File: src/rtl/traffic_pkg.sv
// Shared types and constants for the pedestrian-crossing controller:
// phase encoding, main-road lamp patterns and a duration sanity check.
package traffic_pkg;

   typedef enum logic [2:0] {
      ST_GREEN    = 3'd0,
      ST_YELLOW   = 3'd1,
      ST_RED_PRE  = 3'd2,
      ST_WALK     = 3'd3,
      ST_FLASH    = 3'd4,
      ST_RED_POST = 3'd5
   } state_t;

   localparam logic [2:0] LIGHT_RED    = 3'b100;
   localparam logic [2:0] LIGHT_YELLOW = 3'b010;
   localparam logic [2:0] LIGHT_GREEN  = 3'b001;

   // A duration is usable when it is at least one cycle and dur-1 fits the counter.
   function automatic bit dur_fits(input int dur, input int cnt_w);
      if (dur < 1 || cnt_w < 1) return 1'b0;
      if (cnt_w >= 31) return 1'b1;
      return ((dur - 1) >> cnt_w) == 0;
   endfunction

endpackage

File: src/rtl/phase_timer.sv
// Down-counter for phase timing: loads a value, then counts down once per
// cycle and holds at zero until the next load.
module phase_timer #(
   parameter int CNT_W = 8
) (
   input  logic             clk,
   input  logic             i_load,
   input  logic [CNT_W-1:0] i_load_val,
   output logic [CNT_W-1:0] o_value,
   output logic             o_zero
);

   logic [CNT_W-1:0] r_value;

   // Reset is applied by the owner through a load of the reset phase value.
   always_ff @(posedge clk) begin
      if (i_load) begin
         r_value <= i_load_val;
      end else if (r_value != '0) begin
         r_value <= r_value - CNT_W'(1);
      end
   end

   assign o_value = r_value;
   assign o_zero  = (r_value == '0);

endmodule

File: src/rtl/traffic_light_ped_ctrl.sv
// Pedestrian-crossing controller: main-road head plus WALK / flashing
// DON'T-WALK, with a latched pedestrian request and programmable phase lengths.
module traffic_light_ped_ctrl
   import traffic_pkg::*;
#(
   parameter int GREEN_MIN  = 8,
   parameter int YELLOW_CYC = 3,
   parameter int ALLRED_CYC = 2,
   parameter int WALK_CYC   = 6,
   parameter int FLASH_CYC  = 8,
   parameter int FLASH_HALF = 2,
   parameter int CNT_W      = 8
) (
   input  logic             clk,
   input  logic             rst,
   input  logic             pedestrian_button,
   output logic [2:0]       main_light,
   output logic             walk,
   output logic             dont_walk,
   output logic             ped_pending,
   output logic [CNT_W-1:0] ped_countdown
);

   if (!(dur_fits(GREEN_MIN, CNT_W) && dur_fits(YELLOW_CYC, CNT_W) &&
         dur_fits(ALLRED_CYC, CNT_W) && dur_fits(WALK_CYC, CNT_W) &&
         dur_fits(FLASH_CYC, CNT_W) && dur_fits(FLASH_HALF, CNT_W))) begin : g_bad_params
      $error("traffic_light_ped_ctrl: a phase duration is < 1 or does not fit CNT_W");
   end

   localparam logic [CNT_W-1:0] L_GREEN  = CNT_W'(GREEN_MIN - 1);
   localparam logic [CNT_W-1:0] L_YELLOW = CNT_W'(YELLOW_CYC - 1);
   localparam logic [CNT_W-1:0] L_ALLRED = CNT_W'(ALLRED_CYC - 1);
   localparam logic [CNT_W-1:0] L_WALK   = CNT_W'(WALK_CYC - 1);
   localparam logic [CNT_W-1:0] L_FLASH  = CNT_W'(FLASH_CYC - 1);
   localparam logic [CNT_W-1:0] L_HALF   = CNT_W'(FLASH_HALF - 1);

   state_t           r_state;
   state_t           w_next;
   state_t           w_load_state;
   logic             w_load;
   logic [CNT_W-1:0] w_load_val;
   logic [CNT_W-1:0] w_cnt;
   logic             w_zero;
   logic             r_ped_pending;
   logic             r_flash_lvl;
   logic [CNT_W-1:0] r_flash_hcnt;
   logic             w_enter_flash;
   logic             w_enter_walk;

   phase_timer #(.CNT_W(CNT_W)) u_timer (
      .clk        (clk),
      .i_load     (w_load),
      .i_load_val (w_load_val),
      .o_value    (w_cnt),
      .o_zero     (w_zero)
   );

   always_ff @(posedge clk) begin
      if (rst) r_state <= ST_GREEN;
      else     r_state <= w_next;
   end

   // GREEN sees the live button too, so a press on its last cycle is not lost a cycle.
   always_comb begin
      w_next = r_state;
      case (r_state)
         ST_GREEN:    if (w_zero && (r_ped_pending || pedestrian_button)) w_next = ST_YELLOW;
         ST_YELLOW:   if (w_zero) w_next = ST_RED_PRE;
         ST_RED_PRE:  if (w_zero) w_next = ST_WALK;
         ST_WALK:     if (w_zero) w_next = ST_FLASH;
         ST_FLASH:    if (w_zero) w_next = ST_RED_POST;
         ST_RED_POST: if (w_zero) w_next = ST_GREEN;
         default:     w_next = ST_GREEN;
      endcase
   end

   always_comb begin
      w_load_state = rst ? ST_GREEN : w_next;
      w_load       = rst || (w_next != r_state);
      w_load_val   = L_GREEN;
      case (w_load_state)
         ST_YELLOW:               w_load_val = L_YELLOW;
         ST_RED_PRE, ST_RED_POST: w_load_val = L_ALLRED;
         ST_WALK:                 w_load_val = L_WALK;
         ST_FLASH:                w_load_val = L_FLASH;
         default:                 w_load_val = L_GREEN;
      endcase
   end

   assign w_enter_walk  = (w_next == ST_WALK)  && (r_state != ST_WALK);
   assign w_enter_flash = (w_next == ST_FLASH) && (r_state != ST_FLASH);

   // Entering WALK serves the request, so it beats a press on the same edge.
   always_ff @(posedge clk) begin
      if (rst) begin
         r_ped_pending <= 1'b0;
      end else if (w_enter_walk) begin
         r_ped_pending <= 1'b0;
      end else if (pedestrian_button && (r_state != ST_WALK)) begin
         r_ped_pending <= 1'b1;
      end
   end

   always_ff @(posedge clk) begin
      if (rst) begin
         r_flash_lvl  <= 1'b1;
         r_flash_hcnt <= '0;
      end else if (w_enter_flash) begin
         r_flash_lvl  <= 1'b1;
         r_flash_hcnt <= L_HALF;
      end else if (r_state == ST_FLASH) begin
         if (r_flash_hcnt == '0) begin
            r_flash_lvl  <= ~r_flash_lvl;
            r_flash_hcnt <= L_HALF;
         end else begin
            r_flash_hcnt <= r_flash_hcnt - CNT_W'(1);
         end
      end
   end

   always_comb begin
      main_light    = LIGHT_GREEN;
      walk          = 1'b0;
      dont_walk     = 1'b1;
      ped_countdown = '0;
      case (r_state)
         ST_YELLOW:               main_light = LIGHT_YELLOW;
         ST_RED_PRE, ST_RED_POST: main_light = LIGHT_RED;
         ST_WALK: begin
            main_light = LIGHT_RED;
            walk       = 1'b1;
            dont_walk  = 1'b0;
         end
         ST_FLASH: begin
            main_light    = LIGHT_RED;
            dont_walk     = r_flash_lvl;
            ped_countdown = w_cnt;
         end
         default: main_light = LIGHT_GREEN;
      endcase
   end

   assign ped_pending = r_ped_pending;

endmodule

File: config.mk
export PLATFORM = ihp-sg13g2
export DESIGN_NAME = traffic_light_ped_ctrl
export DESIGN_NICKNAME = d
export VERILOG_FILES = /design/src/rtl/traffic_pkg.sv /design/src/rtl/phase_timer.sv /design/src/rtl/traffic_light_ped_ctrl.sv
export SDC_FILE = /design/constraint.sdc
export NUM_CORES = 1
export LEC_CHECK = 0
export ABC_AREA = 1
export ABC_CLOCK_PERIOD_IN_PS = 3700
export BUFFER_PORTS_ARGS = -buffer_cell sg13g2_buf_4
export CAP_MARGIN = 15
export CORE_MARGIN = 25
export CORE_UTILIZATION = 37
export DETAILED_ROUTE_END_ITERATION = 6
export MAX_ROUTING_LAYER = Metal4
export PLACE_DENSITY_LB_ADDON = 0.05
export SYNTH_ARGS = -nofsm -noshare
export SYNTH_HDL_FRONTEND = slang
export SYNTH_SLANG_ARGS = --single-unit
File: constraint.sdc
create_clock -name clk -period 3.7 [get_ports clk]
set_clock_uncertainty 0.1 [all_clocks]
set_input_delay 0.37 -clock clk [delete_from_list [all_inputs] [get_ports clk]]
set_output_delay 0.37 -clock clk [all_outputs]
set_load 0.005 [all_outputs]
==> impl_metrics.ini <==
[floorplanning]
pin_count = 17
die_area_um2 = 15900
die_y_um = 126
rows = 19
die_w_um = 126
fp.coreArea_um2 = 5410
start_util = 0.398
n_tap_cell = 0

[routing]
metal4_length_um = 50
metal3_length_mm = 1.76
routedWlPerCell_um = 18.3
avgViaCountPerCell = 5.21
wl_metal2_mm = 1.93
dr.pass1.iters = 4
vias = 1069
wirelength_mm = 3.74
drcViolationCount = 0
drt_iter0_markers = 78
ant_nets = 0

[job]
maxCapViolCount = 0

[setup_path]
critPathLaunch = r_state[1]
crit-reg2reg-launch = u_timer.o_value[0]
arrival_ps = 1240
endpoint = ped_countdown[4]
cp.required_ps = 3230
cp-end-kind = primary output
cp-start-kind = register
crit_type = reg -> out
timing.rr.end = u_timer.o_value[1]
r2r_slack_ps = 2150
worstPathMaxFanout = 8
r2r_cells = 9

[final_layout]
diodes = 0
nFillCells = 339
multi_input_area_um2 = 989
regArea_um2 = 1030
drive_gt1_frac = 0.117
nets = 207
syn_to_final_growth_pct = 21.7
fin_cells = 205

[sta]
tightest_slew_ps = 334
final.period_utilization = 0.463
fin_tns_setup_ps = 0
rsz0062_at_grt = false
final.min_clock_period_ps = 1710
maxSlewViolCount = 0
fmax_mhz = 583
max_slew_margin = 0.867
drv_fanout = 0
setup_violations = 0
hold_violations = 0

[synthesis]
syn_inst = 161
syn-cell-area_um2 = 2150
seq_area_frac_synth = 0.478
synth-simple-area-share = 0.347
yosysTopAreaCell = dfrbpq_1
synth_common_cells = 33 x nor2_1, 26 x nand2_1, 22 x inv_1, 21 x dfrbpq_1, 15 x a21oi_1
ys.flop_type = dfrbpq_1
synthXorXnorAreaFrac = 0.0270
ys_top_cells_by_area = dfrbpq_1 48%, nor2_1 11%, nand2_1 8.8%, a21oi_1 6.3%, inv_1 5.6%
synth_compound_area_frac = 0.0851
yosysTopAreaCellShare = 0.478
synth_seq_cells = 21
syn_avg_cell_area_um2 = 13.4
synth_cell_types = 22
synth_comb_area_leader = simple AND/OR/NAND/NOR gates
synthMuxAreaShare = 0
ys_warn_count = 1
synth.most_common_cell = nor2_1

[power_and_ir_drop]
finalPower_uw = 440
p_switching_uw = 69.6
power_density_nw_per_um2 = 168
clkPwrFrac = 0.243
p_sw_frac = 0.158
internal-power_uw = 370
power_frac_seq = 0.709
ir_drop_v = 0.000845
power.leakage_uw = 0.182
combPwrFrac = 0.048

[global_route]
grt_pass1_vias = 1168
gr-usage-all-layers = 0.0503
grt_pass1_wl_mm = 6.44
grt_max_degree = 9
grt_overflow = 0
antenna_found_initial = 0

[clocking]
cts_tree = built
cts_buffers = 5
htreeDepth = 2
postCtsHoldBufs = 0
cts_root_buf = buf_4
clk_pin_slew_ps = 50
postCtsSetupBuffers = 0
clkLatencyLatePin_ps = 190
cts_max_path_buffers = 2
post_cts_resized = 0
cts.sinks = 21

[place]
place_congestion = 0.616
io_buffers = 16
place_inst = 197
dp_hpwl_mm = 3.04

[worst_hold_path]
hp-class = reg -> reg

[status]
run_status = complete, no violations
[power groups by stage]
stage          sequential, uW  combinational, uW  clock [uW]
4_1_cts                   311               21.1         112
6_report                  312               21.1         107
5_1_grt                   312               24.4         122
2_1_floorplan             315               15.2           0
3_5_place_dp              315               20.9           0
3_3_place_gp              315               20.9           0
[routing by layer]
layer	global-route usage	share of wire
Metal2	0.0870	0.52
Metal4	0	0.013
Metal3	0.0606	0.47
Metal5	-	0
[how the worst min path moves through the flow]
| stage | slack (ps) | cells past startpoint | startpoint | end |
|---|---|---|---|---|
| 2_1_floorplan | 170 | 2 | r_flash_hcnt[7] | r_flash_hcnt[7] |
| 3_3_place_gp | 180 | 2 | r_flash_hcnt[7] | r_flash_hcnt[7] |
| 3_5_place_dp | 190 | 2 | r_flash_hcnt[7] | r_flash_hcnt[7] |
| 4_1_cts | 200 | 2 | r_flash_hcnt[7] | r_flash_hcnt[7] |
| 5_1_grt | 210 | 2 | rst | r_flash_hcnt[0] |
| 6_report | 200 | 2 | r_flash_hcnt[7] | r_flash_hcnt[7] |
[stage by stage]
step                      setup slack, ps  hold WS, ps  cell area [um^2]  utilization
after global placement               2170          184              2530        0.467
after floorplan                      2430          169              2300            -
final                                1990          202              2620        0.484
after CTS                            1950          203              2620        0.484
after detailed placement             2170          190              2530        0.467
after global routing                 1790          210              2620        0.484
[critical path, cell delays in order, from the launching register on]
cell and delay [ps]:
dfrbpq_1 230, nor2_1 70, inv_1 50, nor2_1 180
inv_1 150, buf_1 170, nor2_1 90, buf_4 110
[final cells by class]
cell class	count	area share
Multi-Input combinational cell	116	0.378
Clock buffer	5	0.0277
Timing Repair Buffer	17	0.0915
Inverter	22	0.0457
Sequential cell	21	0.393
Clock inverter	3	0.00624
Tie cell	21	0.0582
[registers in the layout, summed over array words and instances (netlist names)]
signal	flops
r_flash_hcnt	8
u_timer.o_value	8
r_state	3
ped_pending	1
r_flash_lvl	1
[layout by cell type (no fill, tap or decap), types with 2 or more instances in the layout]
master	n
nor4_1	3
nand2_1	26
tiehi	21
nand2b_1	3
buf_4	21
a21oi_1	15
nand4_1	2
nor3_1	6
nand3_1	8
nor2_1	33
dfrbpq_1	21
xnor2_1	3
inv_1	25
o21ai_1	4
nor2b_1	6
[logic make-up after synthesis]
group / count (synthesis)
other: 1
AND/OR/NAND/NOR: 92
XOR/XNOR: 4
buffers and inverters: 23
AO/OA/AOI/OAI: 20
flip-flops: 21
(Power assumes the default switching activity.)
